Note: the PDK is modified. The flow below ran on IHP SG13G2 with a modified .lib file, in which the cells' delays, pin capacitances and power were randomly rescaled. The results are therefore not those of the original IHP SG13G2. The other PDK files (.lef, .gds, wire RC) are unchanged.

==> config.mk <==
export PLATFORM = ihp-sg13g2
export DESIGN_NAME = pipe_skid_stage
export DESIGN_NICKNAME = d
export VERILOG_FILES = /design/src/rtl/pipe_pkg.sv /design/src/rtl/pipe_skid_stage.sv
export SDC_FILE = /design/constraint.sdc
export NUM_CORES = 1
export LEC_CHECK = 0
export BUFFER_PORTS_ARGS = -buffer_cell sg13g2_buf_2
export CORE_UTILIZATION = 50
export DETAILED_ROUTE_END_ITERATION = 12
export LIB_FILES = /design/modified/sg13g2_stdcell_typ_1p20V_25C.lib
export PLACE_DENSITY = 0.74
export SETUP_SLACK_MARGIN = 0.1
export SLEW_MARGIN = 10
export SYNTH_ARGS = -nofsm -noshare
export SYNTH_HDL_FRONTEND = slang
export SYNTH_SLANG_ARGS = --single-unit
==> constraint.sdc <==
create_clock -name clk -period 2.7 [get_ports clk]
set_clock_uncertainty 0.15 [all_clocks]
set_input_delay 0.405 -clock clk [delete_from_list [all_inputs] [get_ports clk]]
set_output_delay 0.405 -clock clk [all_outputs]
set_load 0.05 [all_outputs]
==> src/rtl/pipe_pkg.sv <==
// ----------------------------------------------------------------------------
// pipe_pkg
// Shared definitions for the pipeline stage registers:
//   - stage_st_e : occupancy state of a skid stage (EMPTY / ONE / TWO)
//   - OCC_W      : width of the occupancy count (0..2)
//   - per-boundary payload bundles and their packed widths, so a boundary
//     wrapper can pack its struct straight into the stage's DATA_W vector
//   - occ_count(): occupancy from the two valid bits
// ----------------------------------------------------------------------------
package pipe_pkg;

    typedef enum logic [1:0] {
        ST_EMPTY = 2'd0,
        ST_ONE   = 2'd1,
        ST_TWO   = 2'd2
    } stage_st_e;

    localparam int OCC_W = 2;

    // Execute -> Memory boundary bundle.
    typedef struct packed {
        logic [31:0] alu_out;
        logic [31:0] store_data;
        logic [4:0]  rd;
        logic        mem_rd;
        logic        mem_wr;
        logic        reg_wr;
    } em_bundle_t;

    localparam int EM_BUNDLE_W = $bits(em_bundle_t);

    // Memory -> Writeback boundary bundle.
    typedef struct packed {
        logic [31:0] wb_data;
        logic [4:0]  rd;
        logic        reg_wr;
    } mw_bundle_t;

    localparam int MW_BUNDLE_W = $bits(mw_bundle_t);

    // Number of held entries; skid is never valid without main.
    function automatic logic [OCC_W-1:0] occ_count(input logic main_v, input logic skid_v);
        occ_count = {1'b0, main_v} + {1'b0, skid_v};
    endfunction

endpackage : pipe_pkg

==> src/rtl/pipe_skid_stage.sv <==
// ----------------------------------------------------------------------------
// pipe_skid_stage
// Pipeline stage register with valid/ready handshake and a two-entry skid
// buffer. Every output comes straight from flops, so neither the ready path
// nor the valid/data path crosses the stage combinationally.
//
// Parameters:
//   DATA_W     payload width in bits (>= 1)
//   FLUSH_ZERO 1: flush and reset also clear stored payload to 0
//              0: flush and reset clear only the valid bits
//
// Ports:
//   clk        clock, all state on posedge
//   rst        synchronous active-high reset (priority over flush)
//   flush      drop all held entries and this cycle's input beat
//   in_valid   upstream beat present
//   in_ready   stage can accept (== ~skid valid)
//   in_data    upstream payload
//   out_valid  downstream beat present (== main valid)
//   out_ready  downstream accepts
//   out_data   oldest held payload (== main payload)
//   occupancy  held entries, 0..2
// ----------------------------------------------------------------------------
module pipe_skid_stage
    import pipe_pkg::*;
#(
    parameter int DATA_W     = 64,
    parameter bit FLUSH_ZERO = 1'b1
) (
    input  logic              clk,
    input  logic              rst,
    input  logic              flush,
    input  logic              in_valid,
    output logic              in_ready,
    input  logic [DATA_W-1:0] in_data,
    output logic              out_valid,
    input  logic              out_ready,
    output logic [DATA_W-1:0] out_data,
    output logic [OCC_W-1:0]  occupancy
);

    stage_st_e         state_q;
    stage_st_e         state_d;
    logic              main_v_q;
    logic              main_v_d;
    logic              skid_v_q;
    logic              skid_v_d;
    logic [DATA_W-1:0] main_data_q;
    logic [DATA_W-1:0] main_data_d;
    logic [DATA_W-1:0] skid_data_q;
    logic [DATA_W-1:0] skid_data_d;
    logic              push_s;
    logic              pop_s;

    // Handshake qualifiers; a push in a flush cycle is dropped, a pop is not.
    always_comb begin
        push_s = in_valid & ~skid_v_q & ~flush;
        pop_s  = main_v_q & out_ready;
    end

    // Next-state and datapath steering for the three occupancy states.
    always_comb begin
        state_d     = state_q;
        main_data_d = main_data_q;
        skid_data_d = skid_data_q;
        if (flush) begin
            state_d = ST_EMPTY;
            if (FLUSH_ZERO) begin
                main_data_d = {DATA_W{1'b0}};
                skid_data_d = {DATA_W{1'b0}};
            end else begin
                main_data_d = main_data_q;
                skid_data_d = skid_data_q;
            end
        end else begin
            case (state_q)
                ST_EMPTY: begin
                    if (push_s) begin
                        main_data_d = in_data;
                        state_d     = ST_ONE;
                    end else begin
                        state_d = ST_EMPTY;
                    end
                end
                ST_ONE: begin
                    if (push_s && pop_s) begin
                        main_data_d = in_data;
                        state_d     = ST_ONE;
                    end else if (push_s) begin
                        // Main is stalled: park the new beat in the skid slot.
                        skid_data_d = in_data;
                        state_d     = ST_TWO;
                    end else if (pop_s) begin
                        state_d = ST_EMPTY;
                    end else begin
                        state_d = ST_ONE;
                    end
                end
                ST_TWO: begin
                    // in_ready is low here, so only a pop can move things.
                    if (pop_s) begin
                        main_data_d = skid_data_q;
                        state_d     = ST_ONE;
                    end else begin
                        state_d = ST_TWO;
                    end
                end
                default: begin
                    state_d = ST_EMPTY;
                end
            endcase
        end
    end

    // Valid bits are a pure decode of the next state, kept as their own flops.
    always_comb begin
        main_v_d = (state_d != ST_EMPTY);
        skid_v_d = (state_d == ST_TWO);
    end

    // State, valid and payload registers; reset outranks flush.
    always_ff @(posedge clk) begin
        if (rst) begin
            state_q  <= ST_EMPTY;
            main_v_q <= 1'b0;
            skid_v_q <= 1'b0;
            if (FLUSH_ZERO) begin
                main_data_q <= {DATA_W{1'b0}};
                skid_data_q <= {DATA_W{1'b0}};
            end
        end else begin
            state_q     <= state_d;
            main_v_q    <= main_v_d;
            skid_v_q    <= skid_v_d;
            main_data_q <= main_data_d;
            skid_data_q <= skid_data_d;
        end
    end

    // Outputs are taken directly from the registers.
    always_comb begin
        in_ready  = ~skid_v_q;
        out_valid = main_v_q;
        out_data  = main_data_q;
        occupancy = occ_count(main_v_q, skid_v_q);
    end

endmodule : pipe_skid_stage

==> ihp-sg13g2_excerpts/config.mk <==
# From ihp-sg13g2/config.mk (excerpt)
# The design's config.mk overrides what is set with ?=.
export DONT_USE_CELLS += \
sg13g2_lgcp_1 \
sg13g2_sighold \
sg13g2_slgcp_1 \
sg13g2_dfrbp_2
export MIN_ROUTING_LAYER    ?= Metal2
export MAX_ROUTING_LAYER    ?= Metal5
==> ihp-sg13g2_excerpts/tech.lef <==
# From ihp-sg13g2/lef/sg13g2_tech.lef (excerpt)
LAYER Metal2
  TYPE ROUTING ;
  DIRECTION VERTICAL ;
  PITCH 0.48 ;
  WIDTH 0.20 ;
END Metal2
LAYER Metal3
  TYPE ROUTING ;
  DIRECTION HORIZONTAL ;
  PITCH 0.42 ;
  WIDTH 0.20 ;
END Metal3
LAYER Metal4
  TYPE ROUTING ;
  DIRECTION VERTICAL ;
  PITCH 0.48 ;
  WIDTH 0.20 ;
END Metal4
LAYER Metal5
  TYPE ROUTING ;
  DIRECTION HORIZONTAL ;
  PITCH 0.42 ;
  WIDTH 0.20 ;
END Metal5
# From ihp-sg13g2/lef/sg13g2_stdcell.lef (excerpt)
SITE CoreSite
  CLASS CORE ;
  SIZE 0.48 BY 3.78 ;
END CoreSite
==> ihp-sg13g2_excerpts/setRC.tcl <==
# From ihp-sg13g2/setRC.tcl (excerpt)
# Resistance in kohm and capacitance in pF, per um of wire. Final timing uses extracted values instead.
set_layer_rc -layer Metal2 -resistance 2.53519E-03 -capacitance 1.69121E-04
set_layer_rc -layer Metal3 -resistance 1.54329E-03 -capacitance 1.82832E-04
set_layer_rc -layer Metal4 -resistance 6.31424E-04 -capacitance 1.66454E-04
set_layer_rc -layer Metal5 -resistance 6.84051E-04 -capacitance 8.57431E-05
set_wire_rc -signal -resistance 2.07259E-03 -capacitance 1.73072E-04
set_wire_rc -clock -resistance 2.48603E-03 -capacitance 1.44812E-04
==> ihp-sg13g2_excerpts/modified/cells.lib <==
/* Modified .lib (not the original IHP SG13G2 values) */
/* An excerpt, not the whole library; the values are the modified ones that the flow read. Cells:
   for some kinds of gate, the type with the most instances after synthesis of run 1. It also covers
   part of the worst setup path after layout of run 1. Delay tables are given for some arcs of that
   path, cut to the rows and columns near its slews and loads. Of an arc's conditions, only those
   that set its delay on the path are kept. The other tables are samples, cut to their first index
   points. Everything else is left out. */
/* /design/modified/sg13g2_stdcell_typ_1p20V_25C.lib (modified) */
library (sg13g2_stdcell_typ_1p20V_25C) {
  delay_model : table_lookup;
  capacitive_load_unit (1,pf);
  leakage_power_unit : "1pW";
  time_unit : "1ns";
  voltage_unit : "1V";
  nom_voltage : 1.2;
  power_lut_template (POWER_7x7ds1) {
    variable_1 : input_transition_time;
    variable_2 : total_output_net_capacitance;
  }
  lu_table_template (TIMING_DELAY_7x7ds1) {
    variable_1 : input_net_transition;
    variable_2 : total_output_net_capacitance;
  }
  power_lut_template (passive_POWER_7x1ds1) {
    variable_1 : input_transition_time;
  }
  cell (sg13g2_a21oi_1) {
    area : 9.072;
    cell_leakage_power : 51.5147;
    pin (Y) {
      direction : "output";
      function : "!((A1*A2)+B1)";
    }
    pin (A1) {
      direction : "input";
      capacitance : 0.00235086;
      rise_capacitance : 0.00232902;
      fall_capacitance : 0.0023727;
    }
    pin (A2) {
      direction : "input";
      capacitance : 0.0023786;
      rise_capacitance : 0.00241474;
      fall_capacitance : 0.00234246;
    }
    pin (B1) {
      direction : "input";
      capacitance : 0.00224507;
      rise_capacitance : 0.00230006;
      fall_capacitance : 0.00219008;
    }
  }
  cell (sg13g2_a22oi_1) {
    area : 10.8486;
    pin (Y) {
      direction : "output";
      function : "!((A1*A2)+(B1*B2))";
      timing () {
        related_pin : "B2";
        timing_sense : negative_unate;
        timing_type : combinational;
        when : "(A1 * !A2)";
        cell_rise (TIMING_DELAY_7x7ds1) {
          index_1 ("0.0186, 0.0966, 0.174");
          index_2 ("0.0234, 0.039, 0.0648");
          values ( \
            "0.193982, 0.290332, 0.449218", \
            "0.231819, 0.328541, 0.487876", \
            "0.267895, 0.365588, 0.524824" \
          );
        }
      }
    }
    pin (A1) {
      direction : "input";
      capacitance : 0.00242082;
      rise_capacitance : 0.00240284;
      fall_capacitance : 0.00243879;
    }
    pin (A2) {
      direction : "input";
      capacitance : 0.00241464;
      rise_capacitance : 0.00245471;
      fall_capacitance : 0.00237458;
    }
    pin (B1) {
      direction : "input";
      capacitance : 0.00236954;
      rise_capacitance : 0.00247654;
      fall_capacitance : 0.00226255;
    }
    pin (B2) {
      direction : "input";
      capacitance : 0.002352;
      rise_capacitance : 0.00240146;
      fall_capacitance : 0.00230256;
    }
  }
  cell (sg13g2_and2_1) {
    area : 9.072;
    cell_leakage_power : 67.4289;
    pin (X) {
      direction : "output";
      function : "(A*B)";
    }
    pin (A) {
      direction : "input";
      capacitance : 0.0022883;
      rise_capacitance : 0.00228993;
      fall_capacitance : 0.00228667;
    }
    pin (B) {
      direction : "input";
      capacitance : 0.00228251;
      rise_capacitance : 0.00233055;
      fall_capacitance : 0.00223447;
    }
  }
  cell (sg13g2_and2_2) {
    area : 10.8864;
    pin (X) {
      direction : "output";
      function : "(A*B)";
      timing () {
        related_pin : "B";
        timing_sense : positive_unate;
        timing_type : combinational;
        cell_rise (TIMING_DELAY_7x7ds1) {
          index_1 ("0.0966, 0.174, 0.3294");
          index_2 ("0.001, 0.0468");
          values ( \
            "0.0803906, 0.133014", \
            "0.0968874, 0.150686", \
            "0.12169, 0.177962" \
          );
        }
      }
    }
    pin (A) {
      direction : "input";
      capacitance : 0.00228478;
      rise_capacitance : 0.00228838;
      fall_capacitance : 0.00228117;
    }
    pin (B) {
      direction : "input";
      capacitance : 0.0022979;
      rise_capacitance : 0.00235027;
      fall_capacitance : 0.00224553;
    }
  }
  cell (sg13g2_buf_1) {
    area : 7.2576;
    cell_leakage_power : 75.0156;
    pin (X) {
      direction : "output";
      function : "A";
      timing () {
        related_pin : "A";
        timing_sense : positive_unate;
        timing_type : combinational;
        cell_rise (TIMING_DELAY_7x7ds1) {
          index_1 ("0.0186, 0.0966, 0.174");
          index_2 ("0.0234, 0.039, 0.0648");
          values ( \
            "0.0818736, 0.112813, 0.163881", \
            "0.105952, 0.136941, 0.18793", \
            "0.121253, 0.152184, 0.203258" \
          );
        }
      }
    }
    pin (A) {
      direction : "input";
      capacitance : 0.00212759;
      rise_capacitance : 0.00215517;
      fall_capacitance : 0.00210001;
    }
  }
  cell (sg13g2_dfrbpq_1) {
    area : 48.9888;
    cell_leakage_power : 214.417;
    pin (Q) {
      direction : "output";
      function : "IQ";
      timing () {
        related_pin : "CLK";
        timing_sense : non_unate;
        timing_type : rising_edge;
        cell_rise (TIMING_DELAY_7x7ds1) {
          index_1 ("0.0186, 0.0966");
          index_2 ("0.039, 0.0648");
          values ( \
            "0.246331, 0.31317", \
            "0.281915, 0.348421" \
          );
        }
      }
    }
    pin (CLK) {
      direction : "input";
      capacitance : 0.00216035;
      rise_capacitance : 0.00231609;
      fall_capacitance : 0.00197865;
      internal_power () {
        rise_power (passive_POWER_7x1ds1) {
          index_1 ("0.0186, 0.0966");
          values ( \
            "0.0118201, 0.0114067" \
          );
        }
      }
    }
    pin (D) {
      direction : "input";
      capacitance : 0.0011073;
      rise_capacitance : 0.00109943;
      fall_capacitance : 0.00111518;
    }
    pin (RESET_B) {
      direction : "input";
      capacitance : 0.00396759;
      rise_capacitance : 0.00397534;
      fall_capacitance : 0.00396114;
    }
    ff (IQ,IQN) {
      clear : "RESET_B'";
      clocked_on : "CLK";
      next_state : "D";
    }
  }
  cell (sg13g2_inv_1) {
    area : 5.4432;
    cell_leakage_power : 51.0326;
    pin (Y) {
      direction : "output";
      function : "!(A)";
      timing () {
        related_pin : "A";
        timing_sense : negative_unate;
        timing_type : combinational;
        cell_rise (TIMING_DELAY_7x7ds1) {
          index_1 ("0.0186, 0.0966, 0.174");
          index_2 ("0.001, 0.0234, 0.039");
          values ( \
            "0.0131614, 0.054334, 0.0820077", \
            "0.0254934, 0.0815226, 0.110299", \
            "0.031654, 0.103059, 0.135192" \
          );
        }
      }
    }
    pin (A) {
      direction : "input";
      capacitance : 0.00272408;
      rise_capacitance : 0.00277324;
      fall_capacitance : 0.00267492;
    }
  }
  cell (sg13g2_mux2_1) {
    area : 18.144;
    cell_leakage_power : 179.827;
    pin (X) {
      direction : "output";
      function : "(!S*A0)+(S*A1)";
      timing () {
        related_pin : "A0";
        timing_sense : positive_unate;
        timing_type : combinational;
        cell_rise (TIMING_DELAY_7x7ds1) {
          index_1 ("0.0186, 0.0966");
          index_2 ("0.001, 0.0234, 0.039");
          values ( \
            "0.0489904, 0.092782, 0.120308", \
            "0.0710123, 0.11501, 0.142596" \
          );
        }
      }
      internal_power () {
        related_pin : "S";
        rise_power (POWER_7x7ds1) {
          index_1 ("0.0186, 0.0966");
          index_2 ("0.001, 0.0234, 0.039");
          values ( \
            "0.014069, 0.0146589, 0.0147015", \
            "0.0139274, 0.0144874, 0.014578" \
          );
        }
      }
    }
    pin (A0) {
      direction : "input";
      capacitance : 0.00294738;
      rise_capacitance : 0.00299239;
      fall_capacitance : 0.00290236;
    }
    pin (A1) {
      direction : "input";
      capacitance : 0.00305769;
      rise_capacitance : 0.00310251;
      fall_capacitance : 0.00301286;
    }
    pin (S) {
      direction : "input";
      capacitance : 0.00535333;
      rise_capacitance : 0.00540239;
      fall_capacitance : 0.00530427;
    }
  }
  cell (sg13g2_nand2_1) {
    area : 7.2576;
    cell_leakage_power : 74.746;
    pin (Y) {
      direction : "output";
      function : "!(A*B)";
      timing () {
        related_pin : "A";
        timing_sense : negative_unate;
        timing_type : combinational;
        cell_rise (TIMING_DELAY_7x7ds1) {
          index_1 ("0.0186, 0.0966");
          index_2 ("0.001, 0.0234, 0.039");
          values ( \
            "0.0149939, 0.0573278, 0.0858634", \
            "0.0288457, 0.0854786, 0.115032" \
          );
        }
      }
      internal_power () {
        related_pin : "B";
        rise_power (POWER_7x7ds1) {
          index_1 ("0.0186, 0.0966");
          index_2 ("0.001, 0.0234");
          values ( \
            "0.0030115, 0.00323927", \
            "0.00277598, 0.00302911" \
          );
        }
      }
    }
    pin (A) {
      direction : "input";
      capacitance : 0.00210673;
      rise_capacitance : 0.00213718;
      fall_capacitance : 0.00207628;
    }
    pin (B) {
      direction : "input";
      capacitance : 0.00217403;
      rise_capacitance : 0.0022601;
      fall_capacitance : 0.00208795;
    }
  }
  cell (sg13g2_nor2b_2) {
    area : 12.7008;
    cell_leakage_power : 168.654;
    pin (Y) {
      direction : "output";
      function : "!(A+!B_N)";
      timing () {
        related_pin : "A";
        timing_sense : negative_unate;
        timing_type : combinational;
        cell_fall (TIMING_DELAY_7x7ds1) {
          index_1 ("0.0966, 0.174");
          index_2 ("0.001, 0.0468");
          values ( \
            "0.0294716, 0.091809", \
            "0.037066, 0.117866" \
          );
        }
      }
    }
    pin (A) {
      direction : "input";
      capacitance : 0.00470747;
      rise_capacitance : 0.00483722;
      fall_capacitance : 0.00457772;
    }
    pin (B_N) {
      direction : "input";
      capacitance : 0.00222479;
      rise_capacitance : 0.00226177;
      fall_capacitance : 0.00218781;
    }
  }
  cell (sg13g2_o21ai_1) {
    area : 9.072;
    cell_leakage_power : 68.3856;
    pin (Y) {
      direction : "output";
      function : "!((A1+A2)*B1)";
      timing () {
        related_pin : "A1";
        timing_sense : negative_unate;
        timing_type : combinational;
        cell_fall (TIMING_DELAY_7x7ds1) {
          index_1 ("0.0966, 0.174, 0.3294");
          index_2 ("0.001, 0.0234, 0.039");
          values ( \
            "0.0688195, 0.165962, 0.227231", \
            "0.0844928, 0.19392, 0.25761", \
            "0.104782, 0.239276, 0.310154" \
          );
        }
      }
    }
    pin (A1) {
      direction : "input";
      capacitance : 0.00316926;
      rise_capacitance : 0.00325633;
      fall_capacitance : 0.00308218;
    }
    pin (A2) {
      direction : "input";
      capacitance : 0.00314016;
      rise_capacitance : 0.00331589;
      fall_capacitance : 0.00296444;
    }
    pin (B1) {
      direction : "input";
      capacitance : 0.00301705;
      rise_capacitance : 0.00310164;
      fall_capacitance : 0.00293246;
    }
  }
  cell (sg13g2_or2_1) {
    area : 9.072;
    cell_leakage_power : 103.406;
    pin (X) {
      direction : "output";
      function : "(A+B)";
      timing () {
        related_pin : "A";
        timing_sense : positive_unate;
        timing_type : combinational;
        cell_rise (TIMING_DELAY_7x7ds1) {
          index_1 ("0.0186, 0.0966");
          index_2 ("0.001, 0.0234");
          values ( \
            "0.0326927, 0.0709578", \
            "0.0542476, 0.0928162" \
          );
        }
      }
    }
    pin (A) {
      direction : "input";
      capacitance : 0.00195031;
      rise_capacitance : 0.00194285;
      fall_capacitance : 0.00195777;
    }
    pin (B) {
      direction : "input";
      capacitance : 0.00181472;
      rise_capacitance : 0.00185568;
      fall_capacitance : 0.00177376;
    }
  }
  cell (sg13g2_tiehi) {
    area : 7.2576;
    cell_leakage_power : 46.4529;
    pin (L_HI) {
      direction : "output";
      function : "1";
    }
  }
  cell (sg13g2_xor2_1) {
    area : 14.5152;
    cell_leakage_power : 88.7122;
    pin (X) {
      direction : "output";
      function : "(A^B)";
      timing () {
        related_pin : "A";
        timing_sense : non_unate;
        timing_type : combinational;
        cell_rise (TIMING_DELAY_7x7ds1) {
          index_1 ("0.0186, 0.0966");
          index_2 ("0.001, 0.0234");
          values ( \
            "0.0510918, 0.16588", \
            "0.0759855, 0.194677" \
          );
        }
      }
    }
    pin (A) {
      direction : "input";
      capacitance : 0.00482603;
      rise_capacitance : 0.00488347;
      fall_capacitance : 0.00476858;
    }
    pin (B) {
      direction : "input";
      capacitance : 0.00431391;
      rise_capacitance : 0.00438209;
      fall_capacitance : 0.00424574;
    }
  }
}
Results with the modified .lib:
# Use of the excerpt's cells after synthesis of run 1
# synth_cells_by_type
cell	n	area_um2
nand2_1	193	1400.7
dfrbpq_1	131	6417.5
a21oi_1	67	607.8
o21ai_1	67	607.8
mux2_1	64	1161.2
buf_1	30	217.7
and2_1	3	27.2
inv_1	3	16.3
nor2b_2	2	25.4
xor2_1	1	14.5
and2_2	1	10.9
a22oi_1	1	10.8
or2_1	1	9.1
tiehi	1	7.3
types not in the excerpt (11)	113	1558.6
all cells	678	12092.9

# Cell delays on the worst setup path of the routed design of run 1
# Loads are pin plus wire capacitance. Wire resistance can move a delay away from a plain table lookup.
# layout_path_start
path_kind	reg-to-reg
launch_clock_arrival_ns	0.2396
# layout_path_arcs
cell	pins	edges	input_wire_delay_ns	in_slew_ns	load_cap_pF	cell_delay_ns	out_arrival_ns
dfrbpq_1	CLK to Q	rise to rise	0.0000	0.0158	0.0441	0.2579	0.4975
nor2b_2	A to Y	rise to fall	0.0004	0.1705	0.0212	0.0718	0.5697
a22oi_1	B2 to Y	fall to rise	0.0002	0.0517	0.0307	0.2545	0.8244
and2_2	B to X	rise to rise	0.0008	0.3029	0.0180	0.1381	0.9634
buf_1	A to X	rise to rise	0.0002	0.0394	0.0443	0.1289	1.0925
buf_1	A to X	rise to rise	0.0010	0.1317	0.0328	0.1312	1.2247
buf_1	A to X	rise to rise	0.0005	0.0991	0.0382	0.1354	1.3606
o21ai_1	A1 to Y	rise to fall	0.0007	0.1143	0.0059	0.0941	1.4554
# layout_capture
arrival_ns	1.4555
t_required_ns	2.6684
path_slack_ns	1.2130

Results with the modified .lib:
==> flow_summary.toml, run 1 <==
[status]
run_status = "finished with violations"
violations = "max-fanout violations"

[global_route]
grt_pass1_wl_mm = 37.9
antenna_found_initial = 0
grt-ovfl-total = 0
groute.usage.overall_pct = 9.01
grt_max_degree = 17
grt_pass1_vias = 5750

[timing]
rsz0062_at_grt = "no"
min_period_ps = 1490
slew_headroom_pct = 87.9
finalCritPeriodShare_pct = 55.1
fanout_violations = 1
timing.final.ws_setup_ps = 1210
finalHoldViolations = 0
timing.hold.ws_ps = 95.4
worstMarginPinSlew_ps = 303
setup_viol = 0
slew_viol_final = 0
fmax_mhz = 672
fin_tns_setup_ps = 0

[critical_path]
crit_chain = "nor2b_2 -> a22oi_1 -> and2_2 -> buf_1 -> buf_1 -> buf_1 -> o21ai_1"
cp_slowest_stage_delay_ps = 260
reg2regPathDepth = 7
path_delay_family = "buffers and inverters"
cp_num_buf_inv = 3
path_class = "reg -> reg"
required_ps = 2670
path_max_fanout = 8
cpMostUsedCell = "buf_1"
critical_path_cell_count = 7
start_kind = "register"
end_kind = "register"
cp_slowest_cell = "dfrbpq_1"
worstPathArrival_ps = 1460

[yosys]
netlist_area_um2 = 12100
synth_top_area_share_pct = 53.1
ys_seq_area_share_pct = 53.1
synth_cell_types = 25
ys_top_cells_by_area = "dfrbpq_1 (53%), nand2_1 (12%), mux2_1 (9.6%)"
syn_avg_cell_area_um2 = 17.8
synthCells = 678
synth_area_leader_cell = "dfrbpq_1"
synth_warnings = 1
ys_seq_elements = 131

[min_path]
hold_class = "reg -> reg"
hold_depth = 2

[routing]
vias_per_cell = 5.44
initialDrtViolationCount = 391
wl_per_cell_um = 23.8
post-route-drc-count = 0
final_antenna_net_count = 0
wirelength_mm = 24.1
vias = 5521
first_pass_iters = 4

[power]
leakagePower_nw = 436
clkPwrFrac_pct = 50.5
p_per_area_nw_per_um2 = 414
power_frac_seq_pct = 44.9
p_int_mw = 5.58
p_sw_share_pct = 12.7
p_switching_mw = 0.814
pwr-share-comb_pct = 4.7
peakVddDrop_mv = 10.7

[floorplanning]
die_area_um2 = 36300
io_pins = 137
start_util_pct = 51.6
taps = 0
die-width_um = 191
die_h_um = 191
fp-row-count = 40
coreArea_um2 = 23400

[cts]
cts_resized = 0
cts_root_buf = "buf_8"
cts_sinks = 131
path_clk_slew_ps = 20
cts-htree-levels = 5
hold_buffers = 0
cts_tree = "built"
insertion_delay_ps = 240
cts_setup_buffers = 0
cts_buffers = 49
cts_max_path_buffers = 3

[final_layout]
fin_nets = 1083
fin_cells = 1015
layout-drive-gt1-share_pct = 18.5
nFillCells = 1186
mostFrequentLayoutCells = "nand2_1 (193), buf_2 (136), dfrbpq_1 (131), tiehi (131), buf_1 (92)"
n_antenna_cell = 0
final_common_cell = "nand2_1"
area_growth_pct = 27.7

[placement]
hpwl_mm = 18.9
dp_slack_ps = 1010
dp_cells = 963
portBuffers = 136
routabilityCongestion = 0.517

[run]
drv_cap = 0
registers in the layout, indices dropped and copies added (netlist names):
register	count
out_data	64
skid_data_q	64
state_q	2
out_valid	1
per-stage QoR:
stage | power, mW | utilization, % | cell area (um^2)
detailed placement | 3.18 | 59.4 | 13900
floorplan | 3.11 | - | 13000
finish | 6.40 | 65.9 | 15400
CTS | 6.42 | 65.9 | 15400
global route | 6.55 | 65.9 | 15400
global placement | 3.18 | 59.4 | 13900
path summary, 6_finish.rpt:
kind	from	endpoint	slack, ps
worst max-delay path	state_q[1]	out_data[50]	1210
worst min register to register	out_data[57]	out_data[57]	100
worst max register to register	state_q[1]	out_data[50]	1210
worst min-delay path	out_data[57]	out_data[57]	100
layer usage:
metal | global-route usage (%) | wire length (um)
Metal3 | 14.0 | 10400
Metal4 | 0 | 521
Metal5 | 0 | 4
Metal2 | 23.0 | 13200
power groups by stage:
| stage | clock network, mW | logic [mW] | registers [mW] |
|---|---|---|---|
| after floorplan | 0 | 0.191 | 2.92 |
| after global placement | 0 | 0.292 | 2.89 |
| after CTS | 3.25 | 0.296 | 2.87 |
| final | 3.23 | 0.299 | 2.87 |
| after detailed placement | 0 | 0.295 | 2.89 |
| after global routing | 3.35 | 0.326 | 2.87 |
area by class of cell:
class                           instances  area [um^2]  share of cell area, %
Timing Repair Buffer                  225         1880                   12.2
Multi-Input combinational cell        473         4660                   30.2
Inverter                                3         16.3                  0.106
Sequential cell                       131         6420                   41.5
Tie cell                              131          951                   6.15
Clock buffer                           52         1530                   9.88
synth_stat cells, drive strengths merged:
master  number
tiehi        1
a21oi       67
nand3        1
and2         4
nand4       65
buf         70
nor3         2
mux2        64
nand2b       1
nand2      193
and4         1
nor2b        3
o21ai       67
inv          3
a22oi        1
nor2         2
xor2         1
dfrbpq     131
or2          1
cells by family (layout without fill, tap and decap cells):
group,after synthesis,in the layout,share of synthesized area [%]
compound gates,135,135,10.1
buf+inv,73,280,8.36
flops,131,131,53.1
other cells,1,131,0.0600
xor+xnor,1,1,0.120
mux,64,64,9.60
simple gates,273,273,18.6
worst reg2reg max path: cells and delay by family, from the launching register on:
family                 cells  stage delay, ps
AOI/OAI and AO/OA          2             340
buffers and inverters      3             400
DFF                        1             260
and+or+nand+nor            2             210
Power figures use the tool's default switching activity.
==> inputs of run 2 (changes only) <==
==> constraint.sdc (replaced) <==
create_clock -name clk -period 1.4 [get_ports clk]
set_clock_uncertainty 0.15 [all_clocks]
set_input_delay 0.21 -clock clk [delete_from_list [all_inputs] [get_ports clk]]
set_output_delay 0.21 -clock clk [all_outputs]
set_load 0.05 [all_outputs]
Results with the modified .lib:
==> run 2 against run 1 <==
The run still ends with max-fanout violations unresolved. Via count rose by 7.4%. Critical path depth rose by 2. Largest power group unchanged. Global-route usage rose by 0.60 points. Die area did not move. Critical endpoint is now out_data[0].
==> flow_summary.toml, run 2 (same netlist as run 1, synthesis figures left out) <==
[timing]
min_period_ps = 1220
finalHoldViolations = 0
finalCritPeriodShare_pct = 87.3
fanout_violations = 1
rsz0062_at_grt = "no"
setup_viol = 0
timing.final.ws_setup_ps = 177
slew_headroom_pct = 87.4
fin_tns_setup_ps = 0
worstMarginPinSlew_ps = 315
fmax_mhz = 818
slew_viol_final = 0

[routing]
first_pass_iters = 4
final_antenna_net_count = 0
metal2Wirelength_mm = 14.4
vias = 5928
dr_wl_metal3_mm = 10.7
post-route-drc-count = 0
wirelength_mm = 25.7
dr_wl_metal4_um = 649
vias_per_cell = 5.40
wl_per_cell_um = 23.4
initialDrtViolationCount = 362

[floorplanning]
start_util_pct = 51.6
die_area_um2 = 36300
coreArea_um2 = 23400
fp-row-count = 40
die-width_um = 191
io_pins = 137
die_h_um = 191
taps = 0

[critical_path]
r2r_setup_slack_ps = 230
cp_slowest_cell = "dlygate4sd3_1"
end_kind = "register"
path_class = "in -> reg"
worstSetupStartpoint = "out_ready"
crit_end = "out_data[0]"
required_ps = 1370
worstPathArrival_ps = 1190
r2r-start = "out_valid"
start_kind = "primary input"
path_max_fanout = 8
timing.rr.end = "out_data[0]"
cp_slowest_stage_delay_ps = 250
cpMostUsedCell = "buf_2"
reg2regPathDepth = 7
crit_chain = "dlygate4sd3_1 -> buf_2 -> and2_1 -> a22oi_1 -> buf_2 -> buf_2 -> buf_1 -> nand4_1 -> o21ai_1"

[placement]
hpwl_mm = 19.0
portBuffers = 136
dp_slack_ps = 207
routabilityCongestion = 0.517

[status]
run_status = "finished with violations"
violations = "max-fanout violations"

[min_path]
hold_class = "in -> reg"

[cts]
cts_setup_buffers = 0
path_clk_slew_ps = 20
cts_tree = "built"
insertion_delay_ps = 240
cts_buffers = 49
cts_resized = 0
cts-htree-levels = 5
cts_root_buf = "buf_8"
cts_sinks = 131
cts_max_path_buffers = 3

[run]
drv_cap = 0

[final_layout]
final_common_cell = "nand2_1"
n_antenna_cell = 0
area_growth_pct = 38.4
nFillCells = 1053
layout-drive-gt1-share_pct = 19.2
fin_nets = 1165
mostFrequentLayoutCells = "nand2_1 (193), buf_2 (153), dfrbpq_1 (131), tiehi (131), buf_1 (86)"

[global_route]
grt_max_degree = 17
grt_pass1_vias = 6129
grt-ovfl-total = 0
antenna_found_initial = 0
groute.usage.overall_pct = 9.61
grt_pass1_wl_mm = 40.3

[power]
leakagePower_nw = 399
peakVddDrop_mv = 11.8
p_per_area_nw_per_um2 = 749
run 2: repair_timing:
item / CTS / global route
endpoints found under the setup margin: 0 / 0
hold buffers: 65 / 0
hold endpoints to repair: 65 / 0
run 2: power by group:
group          switching, mW  total (mW)  internal (mW)
Combinational          0.336       0.770          0.435
Clock                   1.25        6.23           4.98
Sequential            0.0184        5.54           5.52
run 2: how the worst min path moves through the flow:
stage                         startpoint        endpoint  slack [ps]  cells past startpoint
after floorplan           skid_data_q[0]  skid_data_q[0]         100                      2
after global placement      out_data[56]    out_data[56]          90                      2
after detailed placement    out_data[26]    out_data[26]          90                      2
after CTS                       in_valid       out_valid          30                      4
after global routing            in_valid       out_valid          20                      4
final                           in_valid       out_valid          50                      4
run 2: metrics by stage:
step	hold slack (ps)	cell area, um^2	power, mW	util [%]	cells
final	47.9	16700	12.5	71.4	1097
after global routing	23.8	16700	12.8	71.4	1097
after CTS	25.6	16700	12.6	71.4	1097
after detailed placement	92.3	14100	6.16	60.3	980
after global placement	88.8	14100	6.16	60.3	980
after floorplan	95.3	13000	6.00	-	808
run 2: layout make-up:
class | count | area, um^2 | area share (%)
tie | 131 | 951 | 5.68
clock buffer | 52 | 1530 | 9.12
sequential | 131 | 6420 | 38.3
inverter | 3 | 16.3 | 0.0976
timing repair buffer | 307 | 3170 | 18.9
multi-input combinational | 473 | 4660 | 27.8
run 2: layer usage:
metal	global-route usage [%]	part of all wire, %	up-vias
Metal1	-	-	3163
Metal2	25.4	56	2645
Metal3	14.2	42	117
Metal4	0.0369	2.5	3
Metal5	0	0.016	-
run 2: worst max-delay path, delay by kind of cell:
kind	cells	cell delay [ps]
AOI/OAI and AO/OA	2	190
buffers and inverters	5	610
and+or+nand+nor	2	170
==> inputs of run 3 (changes only) <==
--- a/config.mk
+++ b/config.mk
@@ -6,10 +6,9 @@
 export NUM_CORES = 1
 export LEC_CHECK = 0
 export BUFFER_PORTS_ARGS = -buffer_cell sg13g2_buf_2
-export CORE_UTILIZATION = 50
+export CORE_UTILIZATION = 40
 export DETAILED_ROUTE_END_ITERATION = 12
 export LIB_FILES = /design/modified/sg13g2_stdcell_typ_1p20V_25C.lib
-export PLACE_DENSITY = 0.74
 export SETUP_SLACK_MARGIN = 0.1
 export SLEW_MARGIN = 10
 export SYNTH_ARGS = -nofsm -noshare
Results with the modified .lib:
==> run 3 against run 2 <==
The run still ends with max-fanout violations unresolved. Cell count increased by 0.36%. Sequential share of layout area decreased by 0.18 points. Combinational power about the same. Critical path depth unchanged. Hold slack got worse by 21 ps. Non-clock buffer count increased by 4.
==> flow_summary.toml, run 3 (same netlist as run 1, synthesis figures left out) <==
[global_route]
grt_max_degree = 17
grt-ovfl-total = 0
grt_pass1_vias = 6161
groute.usage.overall_pct = 7.72
grt_pass1_wl_mm = 39.5
antenna_found_initial = 0

[timing]
min_period_ps = 1200
setup_viol = 0
slew_viol_final = 0
fin_tns_setup_ps = 0
rsz0062_at_grt = "no"
fmax_mhz = 834
finalCritPeriodShare_pct = 85.7
fanout_violations = 1
slew_headroom_pct = 86.4
worstMarginPinSlew_ps = 341
timing.final.ws_setup_ps = 201
finalHoldViolations = 0

[final_layout]
area_growth_pct = 39.0
final_common_cell = "nand2_1"
mostFrequentLayoutCells = "nand2_1 (193), buf_2 (144), dfrbpq_1 (131), tiehi (131), buf_1 (95)"
n_antenna_cell = 0
layout-drive-gt1-share_pct = 18.7
postLayoutCellArea_um2 = 16800
fin_nets = 1169
nFillCells = 1607
post-route-util_pct = 57.0

[floorplanning]
fp-row-count = 45
start_util_pct = 41.0
die-width_um = 209
die_h_um = 209
io_pins = 137
coreArea_um2 = 29500
die_area_um2 = 43600
taps = 0

[critical_path]
end_kind = "register"
required_ps = 1360
start_kind = "primary input"
r2r_setup_slack_ps = 270
worstPathArrival_ps = 1160
reg2regPathDepth = 6
path_max_fanout = 8
path_class = "in -> reg"
worstSetupStartpoint = "out_ready"
r2r-start = "state_q[1]"
crit_end = "out_data[31]"
timing.rr.end = "out_data[31]"

[cts]
cts_setup_buffers = 0
cts_tree = "built"
cts_max_path_buffers = 3
cts-htree-levels = 5
insertion_delay_ps = 240
cts_buffers = 49
cts_root_buf = "buf_8"
path_clk_slew_ps = 10
cts_sinks = 131

[min_path]
hold_class = "in -> reg"

[routing]
post-route-drc-count = 0
wl_per_cell_um = 22.9
first_pass_iters = 4
wirelength_mm = 25.2
vias = 5847
vias_per_cell = 5.31
initialDrtViolationCount = 234
final_antenna_net_count = 0

[power]
peakVddDrop_mv = 13.0
leakagePower_nw = 683
fin_total_pwr_mw = 12.5
p_per_area_nw_per_um2 = 744

[placement]
dp_slack_ps = 168
routabilityCongestion = 0.521
hpwl_mm = 19.0
place_area_um2 = 14200
portBuffers = 136

[run]
drv_cap = 0

[status]
run_status = "finished with violations"
violations = "max-fanout violations"
-- run 3: cell count changes in the layout (fill, tap and decap cells not counted), sizes merged --
cell | previous run | this run
buf | 294 | 298
-- run 3: cell type report --
type / instances / area, um^2 / share of cell area (%)
tie cells: 131 / 951 / 5.66
clock buffers: 52 / 1530 / 9.08
multi-input cells: 473 / 4660 / 27.7
inverters: 3 / 16.3 / 0.0971
repair buffers: 311 / 3240 / 19.3
flip-flops and latches: 131 / 6420 / 38.2
-- run 3: worst min path at each step --
stage / start / end / slack [ps] / depth (start not counted)
floorplan: skid_data_q[0] / skid_data_q[0] / 100 / 2
CTS: rst / state_q[1] / 20 / 3
finish: rst / state_q[1] / 30 / 3
global placement: out_data[29] / out_data[29] / 90 / 2
detailed placement: out_data[56] / out_data[56] / 90 / 2
global route: rst / skid_data_q[3] / 8 / 3
-- run 3: power by group --
part / total [mW] / switching, mW / internal [mW]
clock: 6.21 / 1.23 / 4.98
combinational: 0.769 / 0.327 / 0.442
sequential: 5.54 / 0.0185 / 5.52
total: 12.5 / 1.57 / 10.9
-- run 3: routing by layer --
metal / up-vias / wire (um) / share of wire (%) / track usage, %
Metal1: 3173 / - / - / -
Metal2: 2599 / 13300 / 53 / 18.6
Metal3: 73 / 11500 / 46 / 12.8
Metal4: 2 / 384 / 1.5 / 0.121
Metal5: - / 1 / 0.0040 / 0
-- run 3: repair_timing --
item	CTS	global route
hold buffers	65	0
gates resized for setup	0	1
setup endpoints to repair	0	18
endpoints found under the hold margin	65	0
-- run 3: critical path, stage by stage --
cell	delay, ps
dlygate4sd3_1	270
buf_2	60
and2_1	70
a22oi_1	110
buf_1	100
buf_2	100
buf_1	110
nand4_1	90
o21ai_1	50
-- run 3: per-stage QoR --
step,hold slack (ps),cells
detailed placement,92.9,984
global placement,90.2,984
floorplan,95.3,808
finish,26.8,1101
global route,7.56,1101
CTS,17.9,1101
